==> config.mk <==
export PLATFORM = asap7
export DESIGN_NAME = led_bar_sequencer
export DESIGN_NICKNAME = d
export VERILOG_FILES = /design/src/rtl/led_bar_sequencer.sv
export SDC_FILE = /design/constraint.sdc
export NUM_CORES = 1
export LEC_CHECK = 0
export BUFFER_PORTS_ARGS = -buffer_cell BUFx2_ASAP7_75t_R
export CAP_MARGIN = 5
export CORE_ASPECT_RATIO = 1.75
export CORE_UTILIZATION = 50
export CORNER = WC
export DETAILED_ROUTE_END_ITERATION = 8
export PLACE_DENSITY = 0.71
export SETUP_SLACK_MARGIN = 2.0
export SYNTH_ARGS = -nofsm -noshare
export SYNTH_HDL_FRONTEND = slang
export SYNTH_SLANG_ARGS = --single-unit
==> constraint.sdc <==
# times in ps, capacitances in fF
create_clock -name clk -period 530 [get_ports clk]
set_input_delay 53 -clock clk [delete_from_list [all_inputs] [get_ports clk]]
set_output_delay 53 -clock clk [all_outputs]
set_load 1 [all_outputs]
==> src/rtl/led_bar_sequencer.sv <==
// LED bar driver: fuel-gauge pass-through in IDLE, blink (PBEST) and sweep (GBEST) animations.
// Optional feature: define LED_GBEST_PREEMPT_EN to let new_gbest restart a running PBEST animation.
module led_bar_sequencer #(
    parameter int N_LEDS   = 10,
    parameter int STEP_W   = 2,
    parameter int TICK_DIV = 12500000,
    parameter int N_STEPS  = 20
) (
    input  logic              clk,
    input  logic              rst,
    input  logic [N_LEDS-1:0] fuel_in,
    input  logic [2:0]        disp_mode,
    input  logic              new_pbest,
    input  logic              new_gbest,
    output logic [N_LEDS-1:0] led_out,
    output logic              busy,
    output logic [1:0]        dbgState
);

    typedef enum logic [1:0] {
        IDLE  = 2'd0,
        PBEST = 2'd1,
        GBEST = 2'd2
    } state_t;

    localparam int                PRESC_W   = (TICK_DIV > 1) ? $clog2(TICK_DIV) : 1;
    localparam logic [PRESC_W-1:0] PRESC_MAX = PRESC_W'(TICK_DIV - 1);
    localparam logic [N_LEDS-1:0] ALL_ONES  = '1;
    localparam logic [N_LEDS-1:0] FILL_MASK = ~(ALL_ONES >> STEP_W);
    localparam logic [7:0]        LAST_STEP = 8'(N_STEPS - 1);

    state_t              state;
    state_t              stateNext;
    logic [PRESC_W-1:0]  prescCnt;
    logic [7:0]          stepCnt;
    logic                animActive;
    logic                tick;
    logic                lastTick;
    logic                preempt;
    logic                startAnim;
    logic [N_LEDS-1:0]   ledNext;
    logic [N_LEDS-1:0]   sweepNext;

    assign animActive = (state == PBEST) || (state == GBEST);
    assign tick       = animActive && (prescCnt == PRESC_MAX);
    assign lastTick   = tick && (stepCnt == LAST_STEP);

`ifdef LED_GBEST_PREEMPT_EN
    assign preempt = (state == PBEST) && new_gbest;
`else
    assign preempt = 1'b0;
`endif

    // Animation (re)start: IDLE request or a preempting global best.
    assign startAnim = ((state == IDLE) && (new_pbest || new_gbest)) || preempt;

    // Sweep: ones enter from the MSB; a full bar wraps back to dark.
    assign sweepNext = (led_out == ALL_ONES) ? '0 : ((led_out >> STEP_W) | FILL_MASK);

    assign dbgState = state;

    // State register plus registered outputs.
    always_ff @(posedge clk or negedge rst) begin
        if (!rst) begin
            state   <= IDLE;
            led_out <= '0;
            busy    <= 1'b0;
        end else begin
            state   <= stateNext;
            led_out <= ledNext;
            busy    <= (stateNext == PBEST) || (stateNext == GBEST);
        end
    end

    always_ff @(posedge clk or negedge rst) begin
        if (!rst) begin
            prescCnt <= '0;
            stepCnt  <= '0;
        end else if (startAnim || (stateNext == IDLE)) begin
            prescCnt <= '0;
            stepCnt  <= '0;
        end else if (tick) begin
            prescCnt <= '0;
            stepCnt  <= stepCnt + 8'd1;
        end else begin
            prescCnt <= prescCnt + PRESC_W'(1);
        end
    end

    always_comb begin
        stateNext = IDLE;
        case (state)
            IDLE: begin
                if (new_gbest)      stateNext = GBEST;
                else if (new_pbest) stateNext = PBEST;
                else                stateNext = IDLE;
            end
            PBEST: begin
                if (preempt)       stateNext = GBEST;
                else if (lastTick) stateNext = IDLE;
                else               stateNext = PBEST;
            end
            GBEST: begin
                if (lastTick) stateNext = IDLE;
                else          stateNext = GBEST;
            end
            default: stateNext = IDLE;
        endcase
    end

    always_comb begin
        ledNext = '0;
        case (state)
            IDLE: begin
                if (startAnim)             ledNext = ALL_ONES;
                else if (disp_mode == 3'd0) ledNext = '0;
                else                       ledNext = fuel_in;
            end
            PBEST: begin
                if (preempt)   ledNext = ALL_ONES;
                else if (tick) ledNext = ~led_out;
                else           ledNext = led_out;
            end
            GBEST: begin
                if (tick) ledNext = sweepNext;
                else      ledNext = led_out;
            end
            default: ledNext = '0;
        endcase
    end

endmodule
==> asap7_excerpts/config.mk <==
# Excerpt of asap7/config.mk
# The design's config.mk overrides what is set with ?=.
export DONT_USE_CELLS          = *x1p*_ASAP7* *xp*_ASAP7*
export DONT_USE_CELLS          += SDF* ICG*
export PLACE_DENSITY ?= 0.60
export MIN_ROUTING_LAYER       ?= M2
export MIN_CLK_ROUTING_LAYER   ?= M4
export MAX_ROUTING_LAYER       ?= M7
==> asap7_excerpts/tech.lef <==
# Excerpt of asap7/lef/asap7_tech_1x_201209.lef
LAYER M2
  TYPE ROUTING ;
  DIRECTION HORIZONTAL ;
  WIDTH 0.018 ;
  PITCH 0.045 0.036 ;
END M2
LAYER M3
  TYPE ROUTING ;
  DIRECTION VERTICAL ;
  PITCH 0.036 ;
  WIDTH 0.018 ;
END M3
LAYER M4
  TYPE ROUTING ;
  DIRECTION HORIZONTAL ;
  PITCH 0.048 ;
  WIDTH 0.024 ;
END M4
LAYER M5
  TYPE ROUTING ;
  DIRECTION VERTICAL ;
  PITCH 0.048 ;
  WIDTH 0.024 ;
END M5
LAYER M6
  TYPE ROUTING ;
  DIRECTION HORIZONTAL ;
  PITCH 0.064 ;
  WIDTH 0.032 ;
END M6
LAYER M7
  TYPE ROUTING ;
  DIRECTION VERTICAL ;
  PITCH 0.064 ;
  WIDTH 0.032 ;
  TYPE ROUTING ;
  DIRECTION VERTICAL ;
END M7
# Excerpt of asap7/lef/asap7sc7p5t_28_R_1x_220121a.lef
SITE asap7sc7p5t
  CLASS CORE ;
  SIZE 0.054 BY 0.270 ;
END asap7sc7p5t
==> asap7_excerpts/setRC.tcl <==
# Excerpt of asap7/setRC.tcl
# kohm/um and fF/um, for estimates until the routed wires are extracted.
set_layer_rc -layer M2 -resistance 4.62311E-02 -capacitance 1.84542E-01
set_layer_rc -layer M3 -resistance 3.63251E-02 -capacitance 1.53955E-01
set_layer_rc -layer M4 -resistance 2.03083E-02 -capacitance 1.89434E-01
set_layer_rc -layer M5 -resistance 1.93005E-02 -capacitance 1.71593E-01
set_layer_rc -layer M6 -resistance 1.18619E-02 -capacitance 1.76146E-01
set_layer_rc -layer M7 -resistance 1.25311E-02 -capacitance 1.47030E-01
set_wire_rc -signal -resistance 3.23151E-02 -capacitance 1.73323E-01
set_wire_rc -clock -resistance 5.13971E-02 -capacitance 1.44549E-01
==> asap7_excerpts/cells.lib <==
/* Excerpt of the cell library that the flow read, with its values unchanged. Cells: for some kinds
   of gate, the type with the most instances after synthesis of run 1. Some cells of the worst setup
   path after layout of run 1 are included. Some of that path's arcs have their delay table, with
   only the index points near the path's slews and loads. Where several tables fit an arc's edges,
   the slowest sets its delay; tables that set no delay on this path are left out. Further tables
   are examples, with their first few index points only. Units and nominal conditions, the same in
   each file, are given once. Other cells, attributes and tables are omitted. */
/* asap7/lib/NLDM/asap7sc7p5t_INVBUF_RVT_SS_nldm_220122.lib.gz */
library (asap7sc7p5t_INVBUF_RVT_SS_nldm_211120) {
  delay_model : table_lookup;
  capacitive_load_unit (1,ff);
  leakage_power_unit : "1pW";
  time_unit : "1ps";
  voltage_unit : "1V";
  input_threshold_pct_fall : 50;
  input_threshold_pct_rise : 50;
  nom_temperature : 100;
  nom_voltage : 0.63;
  output_threshold_pct_fall : 50;
  output_threshold_pct_rise : 50;
  slew_lower_threshold_pct_fall : 10;
  slew_lower_threshold_pct_rise : 10;
  slew_upper_threshold_pct_fall : 90;
  slew_upper_threshold_pct_rise : 90;
  operating_conditions (PVT_0P63V_100C) {
    process : 1;
    temperature : 100;
    voltage : 0.63;
  }
  cell (INVx1_ASAP7_75t_R) {
    area : 0.04374;
    leakage_power () {
      value : 707.158;
    }
    pin (Y) {
      direction : output;
      function : "!A";
    }
    pin (A) {
      direction : input;
      capacitance : 0.578766;
      rise_capacitance : 0.578766;
      fall_capacitance : 0.578112;
    }
  }
}
/* asap7/lib/NLDM/asap7sc7p5t_OA_RVT_SS_nldm_211120.lib.gz */
library (asap7sc7p5t_OA_RVT_SS_nldm_211120) {
  cell (OAI21x1_ASAP7_75t_R) {
    area : 0.11664;
    leakage_power () {
      value : 1909.21;
    }
    pin (Y) {
      direction : output;
      function : "(!A1 * !A2) + (!B)";
    }
    pin (A1) {
      direction : input;
      capacitance : 1.02824;
      rise_capacitance : 1.02824;
      fall_capacitance : 1.01848;
    }
    pin (A2) {
      direction : input;
      capacitance : 0.874367;
      rise_capacitance : 0.874367;
      fall_capacitance : 0.872499;
    }
    pin (B) {
      direction : input;
      capacitance : 1.16756;
      rise_capacitance : 1.16664;
      fall_capacitance : 1.16756;
    }
  }
}
/* asap7/lib/NLDM/asap7sc7p5t_SEQ_RVT_SS_nldm_220123.lib */
library (asap7sc7p5t_SEQ_RVT_SS_nldm_220123) {
  lu_table_template (delay_template_7x7) {
    variable_1 : input_net_transition;
    variable_2 : total_output_net_capacitance;
  }
  power_lut_template (passive_power_template_7x1) {
    variable_1 : input_transition_time;
  }
  cell (DFFASRHQNx1_ASAP7_75t_R) {
    area : 0.37908;
    leakage_power () {
      value : 4004.39;
    }
    pin (QN) {
      direction : output;
      function : "IQN";
      timing () {
        related_pin : "CLK";
        timing_sense : non_unate;
        timing_type : rising_edge;
        cell_fall (delay_template_7x7) {
          index_1 ("20, 40");
          index_2 ("0.72, 1.44, 2.88, 5.76");
          values ( \
            "85.879, 95.2297, 109.433, 129.978", \
            "92.7843, 102.134, 116.347, 136.878" \
          );
        }
      }
    }
    pin (CLK) {
      direction : input;
      capacitance : 0.433982;
      rise_capacitance : 0.433982;
      fall_capacitance : 0.433396;
      internal_power () {
        when : "(!D * !RESETN * !SETN * !QN)";
        rise_power (passive_power_template_7x1) {
          index_1 ("5, 10, 20");
          values ( \
            "0.212268, 0.210696, 0.208206" \
          );
        }
      }
    }
    pin (D) {
      direction : input;
      capacitance : 0.527811;
      rise_capacitance : 0.527811;
      fall_capacitance : 0.521693;
    }
    pin (RESETN) {
      direction : input;
      capacitance : 0.704025;
      rise_capacitance : 0.704025;
      fall_capacitance : 0.701066;
    }
    pin (SETN) {
      direction : input;
      capacitance : 1.02641;
      rise_capacitance : 1.02641;
      fall_capacitance : 1.0259;
    }
    ff (IQN,IQNN) {
      clear : "!SETN";
      clocked_on : "CLK";
      next_state : "!D";
      preset : "!RESETN";
    }
  }
}
/* asap7/lib/NLDM/asap7sc7p5t_SIMPLE_RVT_SS_nldm_211120.lib.gz */
library (asap7sc7p5t_SIMPLE_RVT_SS_nldm_211120) {
  lu_table_template (delay_template_7x7_x1) {
    variable_1 : input_net_transition;
    variable_2 : total_output_net_capacitance;
  }
  power_lut_template (power_template_7x7_x1) {
    variable_1 : input_transition_time;
    variable_2 : total_output_net_capacitance;
  }
  cell (AND2x2_ASAP7_75t_R) {
    area : 0.08748;
    pin (Y) {
      direction : output;
      function : "(A * B)";
      timing () {
        related_pin : "B";
        timing_sense : positive_unate;
        timing_type : combinational;
        cell_rise (delay_template_7x7_x1) {
          index_1 ("10, 20");
          index_2 ("1.44, 2.88");
          values ( \
            "29.6422, 35.3243", \
            "32.8624, 38.5289" \
          );
        }
      }
    }
    pin (A) {
      direction : input;
      capacitance : 0.447496;
      rise_capacitance : 0.447496;
      fall_capacitance : 0.437154;
    }
    pin (B) {
      direction : input;
      capacitance : 0.490388;
      rise_capacitance : 0.489888;
      fall_capacitance : 0.490388;
    }
  }
  cell (AND3x1_ASAP7_75t_R) {
    area : 0.08748;
    leakage_power () {
      value : 1507.8;
    }
    pin (Y) {
      direction : output;
      function : "(A * B * C)";
    }
    pin (A) {
      direction : input;
      capacitance : 0.548668;
      rise_capacitance : 0.547046;
      fall_capacitance : 0.548668;
    }
    pin (B) {
      direction : input;
      capacitance : 0.511133;
      rise_capacitance : 0.511133;
      fall_capacitance : 0.501984;
    }
    pin (C) {
      direction : input;
      capacitance : 0.510343;
      rise_capacitance : 0.510343;
      fall_capacitance : 0.499426;
    }
  }
  cell (NAND2x1_ASAP7_75t_R) {
    area : 0.08748;
    leakage_power () {
      value : 1019.9;
    }
    pin (Y) {
      direction : output;
      function : "(!A) + (!B)";
      internal_power () {
        related_pin : "B";
        rise_power (power_template_7x7_x1) {
          index_1 ("5, 10");
          index_2 ("0.72, 1.44, 2.88");
          values ( \
            "0.154834, 0.159677, 0.1632", \
            "0.148475, 0.154539, 0.158739" \
          );
        }
      }
    }
    pin (A) {
      direction : input;
      capacitance : 0.924899;
      rise_capacitance : 0.924899;
      fall_capacitance : 0.89242;
    }
    pin (B) {
      direction : input;
      capacitance : 0.924444;
      rise_capacitance : 0.924352;
      fall_capacitance : 0.924444;
    }
  }
  cell (OR4x1_ASAP7_75t_R) {
    area : 0.10206;
    pin (Y) {
      direction : output;
      function : "(A) + (B) + (C) + (D)";
      timing () {
        related_pin : "C";
        timing_sense : positive_unate;
        timing_type : combinational;
        cell_fall (delay_template_7x7_x1) {
          index_1 ("20, 40, 80");
          index_2 ("2.88, 5.76");
          values ( \
            "75.1061, 91.827", \
            "78.5703, 95.2756", \
            "85.1382, 101.969" \
          );
        }
      }
    }
    pin (A) {
      direction : input;
      capacitance : 0.553988;
      rise_capacitance : 0.553988;
      fall_capacitance : 0.55117;
    }
    pin (B) {
      direction : input;
      capacitance : 0.50988;
      rise_capacitance : 0.503481;
      fall_capacitance : 0.50988;
    }
    pin (C) {
      direction : input;
      capacitance : 0.505853;
      rise_capacitance : 0.497947;
      fall_capacitance : 0.505853;
    }
    pin (D) {
      direction : input;
      capacitance : 0.524946;
      rise_capacitance : 0.515291;
      fall_capacitance : 0.524946;
    }
  }
  cell (OR5x1_ASAP7_75t_R) {
    area : 0.11664;
    pin (Y) {
      direction : output;
      function : "(A) + (B) + (C) + (D) + (E)";
      timing () {
        related_pin : "A";
        timing_sense : positive_unate;
        timing_type : combinational;
        cell_fall (delay_template_7x7_x1) {
          index_1 ("40, 80, 160");
          index_2 ("1.44, 2.88, 5.76");
          values ( \
            "72.0665, 83.26, 101.309", \
            "81.8318, 93.0257, 111.14", \
            "96.0109, 107.477, 126.172" \
          );
        }
      }
      timing () {
        related_pin : "C";
        timing_sense : positive_unate;
        timing_type : combinational;
        cell_fall (delay_template_7x7_x1) {
          index_1 ("20, 40, 80, 160");
          index_2 ("1.44, 2.88");
          values ( \
            "77.1945, 88.3659", \
            "80.5999, 91.7795", \
            "87.1486, 98.3086", \
            "96.6654, 108.36" \
          );
        }
      }
    }
    pin (A) {
      direction : input;
      capacitance : 0.483058;
      rise_capacitance : 0.483058;
      fall_capacitance : 0.480976;
    }
    pin (B) {
      direction : input;
      capacitance : 0.434739;
      rise_capacitance : 0.428503;
      fall_capacitance : 0.434739;
    }
    pin (C) {
      direction : input;
      capacitance : 0.433194;
      rise_capacitance : 0.425076;
      fall_capacitance : 0.433194;
    }
    pin (D) {
      direction : input;
      capacitance : 0.434474;
      rise_capacitance : 0.424912;
      fall_capacitance : 0.434474;
    }
    pin (E) {
      direction : input;
      capacitance : 0.47167;
      rise_capacitance : 0.461119;
      fall_capacitance : 0.47167;
    }
  }
  cell (XNOR2x2_ASAP7_75t_R) {
    area : 0.16038;
    pin (Y) {
      direction : output;
      function : "(A * B) + (!A * !B)";
      timing () {
        related_pin : "B";
        timing_sense : negative_unate;
        timing_type : combinational;
        when : "!A";
        cell_rise (delay_template_7x7_x1) {
          index_1 ("20, 40, 80");
          index_2 ("1.44, 2.88, 5.76");
          values ( \
            "46.7809, 52.0103, 61.6559", \
            "52.4053, 57.6436, 67.4198", \
            "60.2124, 65.4359, 75.0696" \
          );
        }
      }
    }
    pin (A) {
      direction : input;
      capacitance : 0.902191;
      rise_capacitance : 0.901377;
      fall_capacitance : 0.902191;
    }
    pin (B) {
      direction : input;
      capacitance : 0.858791;
      rise_capacitance : 0.858791;
      fall_capacitance : 0.773648;
    }
  }
}
# Use of the excerpt's cells after synthesis of run 1
[synth_cell_usage]
columns = ["lib_cell", "n", "area_um2"]
rows = [
  ["DFFASRHQNx1", 45, 17.059],
  ["NAND2x1", 35, 3.062],
  ["AND3x1", 20, 1.750],
  ["OAI21x1", 19, 2.216],
  ["INVx1", 19, 0.831],
  ["OR4x1", 13, 1.327],
  ["AND2x2", 10, 0.875],
  ["OR5x1", 9, 1.050],
  ["XNOR2x2", 4, 0.642],
  ["other types (16)", 77, 8.311],
  ["total", 251, 37.121],
]

# Cell delays on the worst setup path of the routed design of run 1
# Extracted parasitics: loads include the wires, and delays are computed at the effective capacitance, not at the whole load.
[layout_path_start]
path_kind = "register -> register"
launch_clock_arrival_ps = 82.0
[layout_arcs]
columns = ["lib_cell", "pins", "edge_in_out", "wire_delay_in_ps", "input_slew_ps", "load_cap_fF", "cell_delay_ps"]
rows = [
  ["DFFASRHQNx1", "CLK -> QN", "rise -> fall", 0.0, 36.9, 2.32, 109.7],
  ["OR5x1", "C -> Y", "fall -> fall", 0.1, 55.0, 1.65, 84.5],
  ["OR4x1", "C -> Y", "fall -> fall", 0.3, 36.7, 4.49, 86.9],
  ["OR5x1", "A -> Y", "fall -> fall", 0.8, 63.3, 4.79, 100.7],
  ["XNOR2x2", "B -> Y", "fall -> rise", 0.2, 71.4, 0.62, 55.5],
  ["AND2x2", "B -> Y", "rise -> rise", 0.0, 15.9, 0.76, 28.9],
]
[layout_capture]
arrival_time_ps = 549.7
required_time_ps = 586.3
slack_ps = 36.5

==> metrics.cfg, run 1 <==
[status]
status=finished, final reports clean

[worst_setup_path]
cp_num_buf_inv=0
endpoint=stepCnt[5]$_DFFE_PN0P_
crit_start=prescCnt[19]$_DFF_PN0_
crit_slowest_cell=DFFASRHQNx1
start_kind=flop
rr_endpoint=stepCnt[5]$_DFFE_PN0P_
slowest_delay_ps=110
path_cells=OR5x1, OR4x1, OR5x1, XNOR2x2, AND2x2
required_ps=586
r2r_cells=5
critPathKind=flop to flop
r2r-start=prescCnt[19]$_DFF_PN0_
critPathCaptureType=flop
cp.arrival_ps=550
cp_common_cell=OR5x1
r2r_slack_ps=37
crit_fanout=6
cp.depth=5
cpLargestDelayFamily=simple AND/OR/NAND/NOR gates

[timing]
final.setup.tns_ps=0
slew_headroom_pct=19.23
tightestPinTransition_ps=258.5
drv_slew=0
hold_viol=0
setup_viol=0
rsz0062_at_grt=no
fin_crit_sh_pct=93.10
fmax_mhz=2027
finClkSkew_ps=6.615
layout_min_cycle_time_ps=493.5

[cells_and_area]
fillers=418
nNetsFinal=353
area_growth_syn_to_layout_pct=20.19
diodes=0
final_common_cell=BUFx2
layout_common_cells=BUFx2 (48), DFFASRHQNx1 (45), TIEHIx1 (45)
stdcell_count=419
drive_above_1_share_pct=29.08

[grt]
grt_usage_pct=8.000
busiest_layer=M3
use_m3_pct=17.96
grt_use_m2_pct=15.50
grtUsagem4_pct=2.766
grt_pass1_wl_mm=1.155
first_global_vias=2561
gr-total-overflow=0
grt_max_degree=39

[drt]
m3_length_um=386
dr.pass1.iters=4
ant_nets=0
drtIter0Drc=51
wirelength_um=683
route.m4.wl_um=56
dr_total_vias=2641
vias_per_cell=6.303
drt-m2-wl_um=222
drc=0
drt-wirelength-per-cell_um=1.630

[clock_network]
hold_buffers=0
numCtsBuffers=5
cts_tree=built
cts_sinks=45
cts-htree-levels=2
clockBufferDepth=2
clk_pin_slew_ps=38
clk_latency_ps=84
root_buffer=BUFx4

[placed_design]
dp_cells=408
portBuffers=29
gp_congestion=0.5425
dpl.hpwl_um=511.5

[pwr]
ir_worst_vdd_mv=1.325
power_density_nw_per_um2=4858
p_leak_nw=433.6
fin_total_pwr_w=0.0002167

[die]
coreArea_sq_um=71.73
die_h_um=13.40
fp.dieW_um=8.513
dieArea_sq_um=114.1
pin_count=30
start_util_pct=51.75
rows=41

[synth]
synth_comb_area_leader=simple AND/OR/NAND/NOR gates
ys_seq_elements=45
yosys.area.top_type_share_pct=45.95
synth_compound_area_share_pct=16.06
syn-cell-area_sq_um=37.12
synthAdderAreaFrac_pct=0
synth.area.top_cells=DFFASRHQNx1 (46%), NAND2x1 (8.2%), OAI21x1 (6.0%)
ys_seq_area_share_pct=45.95
synth-simple-area-share_pct=27.61
ys_warn_count=1
yosysTopAreaCell=DFFASRHQNx1
ys_types=25
synthXorXnorAreaFrac_pct=4.753
syn_inst=251
syn_area_per_cell_sq_um=0.1479

[min_path]
hold_class=input port to asynchronous set/reset pin

[run]
max_cap_violations=0

-- state kept, by name (all words and copies together), names as in the netlist --
signal    count
led_out      10
dbgState      2
prescCnt     24
stepCnt       8
busy          1
-- how the worst min path moves through the flow --
stage                                       from                     end  slack [ps]
final                                        rst  stepCnt[7]$_DFFE_PN0P_          12
after detailed placement  prescCnt[19]$_DFF_PN0_  prescCnt[19]$_DFF_PN0_          90
after floorplan                              rst          busy$_DFF_PN0_          25
after global placement    prescCnt[19]$_DFF_PN0_  prescCnt[19]$_DFF_PN0_          87
after global routing                   new_gbest   dbgState[1]$_DFF_PN0_          15
after CTS                              new_gbest   dbgState[1]$_DFF_PN0_          16
-- metrics by stage --
| step | hold slack (ps) | util [%] | area (sq um) | worst slack, ps |
|---|---|---|---|---|
| 6_report | 12.05 | 62.20 | 44.61 | 36.54 |
| 5_1_grt | 15.13 | 62.20 | 44.61 | 22.18 |
| 4_1_cts | 15.89 | 61.79 | 44.32 | 6.706 |
| 3_5_place_dp | 89.61 | 60.75 | 43.58 | 13.08 |
| 3_3_place_gp | 86.68 | 60.75 | 43.58 | 18.52 |
| 2_1_floorplan | 24.75 | - | 39.05 | 21.96 |
-- cell families (layout without fill, tap and decap cells) --
group | Yosys count | in the layout
buf+inv | 33 | 75
simple gates | 111 | 111
flops | 45 | 45
xor+xnor | 11 | 11
other cells | 1 | 45
compound gates | 50 | 50
-- power by group --
part	switching, W	internal (W)
registers	0.0000159	0.0000803
clock network	0.0000257	0.0000170
logic	0.0000363	0.0000411
total	0.0000779	0.000138
-- cell usage after synthesis --
library cell and n:
AND2x2 10, AND3x1 20, AO21x1 3, AO221x1 10, AOI21x1 3, BUFx2 11, BUFx4f 1, BUFx6f 2
DFFASRHQNx1 45, INVx1 19, NAND2x1 35, NAND3x1 1, NOR2x1 2, OA211x2 2, OA21x2 12, OA31x2 1
OAI21x1 19, OR2x2 5, OR3x1 15, OR3x2 1, OR4x1 13, OR5x1 9, TIEHIx1 1, XNOR2x2 4
XOR2x2 7
-- metal layers --
layer  vias to the layer above  part of all wire (%)
M7                           -                     0
M6                           0                     0
M3                         144                    57
M1                        1006                     -
M2                        1473                    33
M4                          18                   8.2
M5                           0                   2.6
-- repair_timing --
action	CTS	global route
gates resized for setup	0	0
endpoints found under the setup margin	0	1
setup buffers	0	3
-- final cells by class --
| class | count | area (sq um) | area share (%) |
|---|---|---|---|
| Clock buffer | 7 | 0.6561 | 1.471 |
| Timing Repair Buffer | 48 | 3.645 | 8.170 |
| Tie cell | 45 | 1.968 | 4.412 |
| Tap cell | 82 | 2.391 | 5.359 |
| Clock inverter | 1 | 0.08748 | 0.1961 |
| Sequential cell | 45 | 17.06 | 38.24 |
| Inverter | 19 | 0.8311 | 1.863 |
| Multi-Input combinational cell | 172 | 17.98 | 40.29 |
Note: power is estimated with default switching activity, not from simulation.
==> inputs of run 2 (changes only) <==
Settings changed: BUFFER_PORTS_ARGS -buffer_cell BUFx2_ASAP7_75t_R to unset, DONT_BUFFER_PORTS set to 1, PLACE_DENSITY 0.71 to 0.68.
==> metrics.cfg, run 2 (synthesis results as in run 1) <==
[status]
status=finished, final reports clean

[pwr]
p_leak_nw=404.8  ; -6.6%
sw_frac_of_total_pct=35.54  ; -0.39 points
power_density_nw_per_um2=4798  ; -1.2%
sequentialPowerShare_pct=47.8  ; +3.4 points
internal_power_w=0.0001319  ; -4.8%
clockPowerShare_pct=21.3  ; +1.6 points
pwr-share-comb_pct=30.9  ; -5.0 points
p_sw_w=0.00007293  ; -6.3%
ir_worst_vdd_mv=1.135  ; -14%

[clock_network]
clk_latency_ps=82  ; -2 ps
cts_tree=built
clockBufferDepth=2  ; unchanged
cts_sinks=45  ; unchanged
cts-htree-levels=2  ; unchanged
clk_pin_slew_ps=38  ; about the same
root_buffer=BUFx4
numCtsBuffers=5  ; unchanged

[cells_and_area]
area_growth_syn_to_layout_pct=15.20
top_regs=prescCnt (24), led_out (10), stepCnt (8)
largest_reg_flops=24  ; unchanged
stdcell_count=392  ; -6.4%
nNetsFinal=327  ; -7.4%
fillers=413  ; -1.2%
diodes=0  ; unchanged
max_flop_register=prescCnt
drive_above_1_share_pct=22.90  ; -6.2 points
layout_common_cells=DFFASRHQNx1 (45), TIEHIx1 (45), NAND2x1 (35)

[timing]
setup_viol=0  ; unchanged
rsz0062_at_grt=no
layout_min_cycle_time_ps=499.3  ; +5.845 ps
slew_headroom_pct=48.08  ; +29 points
tightestPinTransition_ps=166.1  ; -92.34 ps
hold_viol=0  ; unchanged
worst_slack_ps=30.70  ; -5.845 ps
drv_slew=0  ; unchanged
finClkSkew_ps=5.648  ; -0.9666 ps
fmax_mhz=2003  ; -1.2%
fin_crit_sh_pct=94.21  ; +1.1 points
final.setup.tns_ps=0  ; unchanged

[placed_design]
portBuffers=0  ; -100%
dp_cells=378  ; -7.4%
gp_congestion=0.5419  ; -0.11%
dpl.hpwl_um=488.6  ; -4.5%
place_ws_ps=35.88  ; +22.79 ps

[grt]
grt_pass1_wl_mm=1.104  ; -4.4%
grt_usage_pct=7.793  ; -0.21 points
grt_max_degree=25  ; -36%
first_global_vias=2441  ; -4.7%
gr-total-overflow=0  ; unchanged

[worst_setup_path]
required_ps=589  ; +3 ps
start_kind=flop
r2r_cells=6  ; +1
critPathCaptureType=flop
cpLargestDelayFamily=simple AND/OR/NAND/NOR gates
crit_fanout=11  ; +5
slowest_delay_ps=121  ; +12 ps
critPathKind=flop to flop
cp.depth=6  ; +1
cp_common_cell=OR4x1
cp.arrival_ps=558  ; +9 ps
cp_num_buf_inv=1  ; +1
path_cells=OR5x1, BUFx2, OR4x1, OR4x1, XOR2x2, AND2x2
crit_slowest_cell=DFFASRHQNx1

[drt]
drt-m2-wl_um=232  ; +4.5%
ant_nets=0  ; unchanged
drt-wirelength-per-cell_um=1.740  ; +6.7%
wirelength_um=682  ; -0.15%
drc=0  ; unchanged
m3_length_um=378  ; -2.1%
vias_per_cell=6.454  ; +2.4%
dr_total_vias=2530  ; -4.2%
route.m4.wl_um=50  ; -11%
dr.pass1.iters=3  ; -1
drtIter0Drc=75  ; +47%

[die]
die_h_um=13.40  ; unchanged
fp.dieW_um=8.513  ; unchanged
start_util_pct=51.75  ; unchanged
pin_count=30  ; unchanged
dieArea_sq_um=114.1  ; unchanged
coreArea_sq_um=71.73  ; unchanged
rows=41  ; unchanged

[min_path]
hold_class=input port to flop
holdPathStages=2

[run]
max_cap_violations=0  ; unchanged

## run 2: cell count changes in the layout (fill, tap and decap cells not counted)
| cell | previous run | this run |
|---|---|---|
| BUFx8 | 0 | 1 |
| BUFx2 | 48 | 19 |
| INVx4 | 1 | 0 |
| BUFx3 | 0 | 2 |
## run 2: area by class of cell
cell class,count,area (sq um),area share (%)
clock buffers,7,0.7582,1.773
inverters,19,0.8311,1.943
multi-input cells,172,17.98,42.04
flip-flops and latches,45,17.06,39.89
well taps,82,2.391,5.592
tie cells,45,1.968,4.603
repair buffers,22,1.779,4.160
## run 2: timing repair
action / 4_1_cts / 5_1_grt
endpoints found under the setup margin: 0 / 0
hold endpoints to repair: 47 / 1
setup buffers: 0 / 0
hold buffers: 6 / 1
## run 2: routing by layer
layer / track usage (%) / part of all wire, % / vias to the layer above
M1: - / - / 953
M2: 14.93 / 34 / 1448
M3: 17.41 / 55 / 113
M4: 2.690 / 7.3 / 16
M5: 2.813 / 3.1 / 0
M6: 0 / 0 / 0
M7: 0 / 0 / -
## run 2: worst reg2reg max path, stage delays in order (launching register included)
cell         delay, ps
DFFASRHQNx1        121
OR5x1               85
BUFx2               55
OR4x1               65
OR4x1               68
XOR2x2              54
AND2x2              28
## run 2: metrics by stage
stage | utilization, % | instance area [sq um] | hold WS (ps) | power (W)
floorplan | - | 39.05 | 24.75 | 0.0001525
global placement | 57.74 | 41.42 | 25.96 | 0.0001601
detailed placement | 57.74 | 41.42 | 26.21 | 0.0001608
CTS | 59.51 | 42.69 | 0.4435 | 0.0002060
global route | 59.61 | 42.76 | 0.8130 | 0.0002128
finish | 59.61 | 42.76 | 6.996 | 0.0002052
## run 2: path summary, 6_finish.rpt
path / from / endpoint / slack, ps
setup / recovery: prescCnt[1]$_DFF_PN0_ / stepCnt[3]$_DFFE_PN0P_ / 31
min in group asynchronous: rst / prescCnt[5]$_DFF_PN0_ / 10
max in group asynchronous: rst / led_out[6]$_DFFE_PN0P_ / 393
hold / removal: new_pbest / busy$_DFF_PN0_ / 7
setup reg to reg: prescCnt[1]$_DFF_PN0_ / stepCnt[3]$_DFFE_PN0P_ / 31
hold reg to reg: prescCnt[21]$_DFF_PN0_ / prescCnt[21]$_DFF_PN0_ / 103
## run 2: power groups by stage
| stage | Combinational, W | Clock [W] | Sequential (W) |
|---|---|---|---|
| after floorplan | 0.0000575 | 0 | 0.0000950 |
| after global placement | 0.0000605 | 0 | 0.0000996 |
| after detailed placement | 0.0000610 | 0 | 0.0000998 |
| after CTS | 0.0000636 | 0.0000443 | 0.0000981 |
| after global routing | 0.0000669 | 0.0000465 | 0.0000994 |
| final | 0.0000634 | 0.0000437 | 0.0000981 |
==> inputs of run 3 (changes only) <==
Settings changed: CORE_ASPECT_RATIO 1.75 to 2.
==> metrics.cfg, run 3 (synthesis results as in run 1) <==
[drt]
dr_total_vias=2538  ; +0.32%
drc=0  ; unchanged
drtIter0Drc=61  ; -19%
wirelength_um=697  ; +2.2%
drt-wirelength-per-cell_um=1.765  ; +1.4%
top_layer_used=M5
ant_nets=0  ; unchanged
m3_length_um=406  ; +7.4%
route.m4.wl_um=49  ; -2.0%
dr.pass1.iters=6  ; +3
vias_per_cell=6.425  ; -0.45%
drt-m2-wl_um=219  ; -5.6%

[cells_and_area]
fillers=455  ; +10%
layout_common_cells=DFFASRHQNx1 (45), TIEHIx1 (45), NAND2x1 (35)
postLayoutCoreUtil_pct=59.86  ; +0.25 points
top_regs=prescCnt (24), led_out (10), stepCnt (8)
area_growth_syn_to_layout_pct=15.87
largest_reg_flops=24  ; unchanged
nNetsFinal=323  ; -1.2%
diodes=0  ; unchanged
max_flop_register=prescCnt
drive_above_1_share_pct=22.15  ; -0.75 points

[grt]
grt_max_degree=46  ; +84%
grt_pass1_wl_mm=1.151  ; +4.3%
gr-total-overflow=0  ; unchanged
first_global_vias=2456  ; +0.61%
grt_usage_pct=7.941  ; +0.15 points

[pwr]
power_density_nw_per_um2=5032  ; +4.9%
p_leak_nw=407.5  ; +0.68%
fin_total_pwr_w=0.0002164  ; +5.5%
ir_worst_vdd_mv=1.239  ; +9.2%

[timing]
finClkSkew_ps=4.796  ; -0.8523 ps
rsz0062_at_grt=no
setup_viol=0  ; unchanged
hold_viol=0  ; unchanged
slew_headroom_pct=50.02  ; +1.9 points
layout_min_cycle_time_ps=503.6  ; +4.293 ps
fmax_mhz=1986  ; -0.85%
final.setup.tns_ps=0  ; unchanged
drv_slew=0  ; unchanged
fin_crit_sh_pct=95.02  ; +0.81 points
tightestPinTransition_ps=159.9  ; -6.187 ps

[clock_network]
cts-htree-levels=2  ; unchanged
cts_tree=built
clk_latency_ps=83  ; about the same
cts_sinks=45  ; unchanged
root_buffer=BUFx4
clockBufferDepth=2  ; unchanged
clk_pin_slew_ps=38  ; about the same
numCtsBuffers=5  ; unchanged

[die]
fp.dieW_um=8.092  ; -4.9%
rows=44  ; +7.3%
dieArea_sq_um=114.8  ; +0.63%
pin_count=30  ; unchanged
start_util_pct=51.66  ; -0.084 points
die_h_um=14.18  ; +5.9%
coreArea_sq_um=71.85  ; +0.16%

[placed_design]
dpl.hpwl_um=513.8  ; +5.2%
gp_congestion=0.5481  ; +1.1%
portBuffers=0  ; unchanged

[worst_setup_path]
critPathKind=flop to flop
required_ps=607  ; +18 ps
crit_fanout=19  ; +8
critPathCaptureType=flop
start_kind=flop
cp.arrival_ps=581  ; +22 ps

[min_path]
hold_class=input port to flop

[status]
status=finished, final reports clean

[run]
max_cap_violations=0  ; unchanged

-- run 3: cell types whose count changed in the layout (fill, tap and decap cells not counted), sizes merged --
cell  delta
BUF      -3
-- run 3: worst paths after layout --
| kind | from | to | slack (ps) | cells after the start |
|---|---|---|---|---|
| worst max register to register | prescCnt[19]$_DFF_PN0_ | stepCnt[6]$_DFFE_PN0P_ | 26 | 5 |
| worst min-delay path | new_pbest | busy$_DFF_PN0_ | 8 | 2 |
| worst max-delay path | prescCnt[19]$_DFF_PN0_ | stepCnt[6]$_DFFE_PN0P_ | 26 | 5 |
| max in group asynchronous | rst | prescCnt[14]$_DFF_PN0_ | 474 | 3 |
| worst min register to register | prescCnt[19]$_DFF_PN0_ | prescCnt[19]$_DFF_PN0_ | 91 | 1 |
| min in group asynchronous | rst | stepCnt[7]$_DFFE_PN0P_ | 14 | 3 |
-- run 3: power by group --
part,switching (W),internal [W],leakage (nW),total [W]
clock,0.0000251,0.0000294,19.1,0.0000545
combinational,0.0000311,0.0000317,296,0.0000631
sequential,0.0000184,0.0000803,92.5,0.0000988
-- run 3: cell type report --
class                   instances  area [sq um]  share of cell area, %
repair buffers                 18         1.545                  3.593
inverters                      19        0.8311                  1.932
well taps                      88         2.566                  5.966
flip-flops and latches         45         17.06                  39.66
multi-input cells             172         17.98                  41.80
tie cells                      45         1.968                  4.576
clock buffers                   8         1.064                  2.475
-- run 3: through the flow --
step | worst slack, ps | hold WS, ps | instance area, sq um | std cells
finish | 26.41 | 8.488 | 43.01 | 395
global route | 14.18 | 5.866 | 43.01 | 395
CTS | 27.19 | 7.059 | 43.01 | 395
detailed placement | 30.67 | 26.29 | 41.44 | 382
global placement | 36.98 | 26.41 | 41.44 | 382
floorplan | 21.96 | 24.75 | 39.05 | 295
-- run 3: what timing repair did --
action / in CTS / in global routing
hold buffers: 5 / 0
setup buffers: 0 / 0
setup endpoints to repair: 0 / 0
hold endpoints to repair: 47 / 0
-- run 3: routing by layer --
metal | GRT usage [%] | up-vias
M2 | 14.03 | 1440
M6 | 0 | 0
M3 | 18.78 | 125
M4 | 2.675 | 27
M5 | 2.796 | 0
M1 | - | 946
M7 | 0 | -
-- run 3: worst max-delay path: stages (launching register included) --
cell and delay (ps):
DFFASRHQNx1 112, OR5x1 86, OR4x1 86, OR3x2 63, OA21x2 72, OA211x2 78
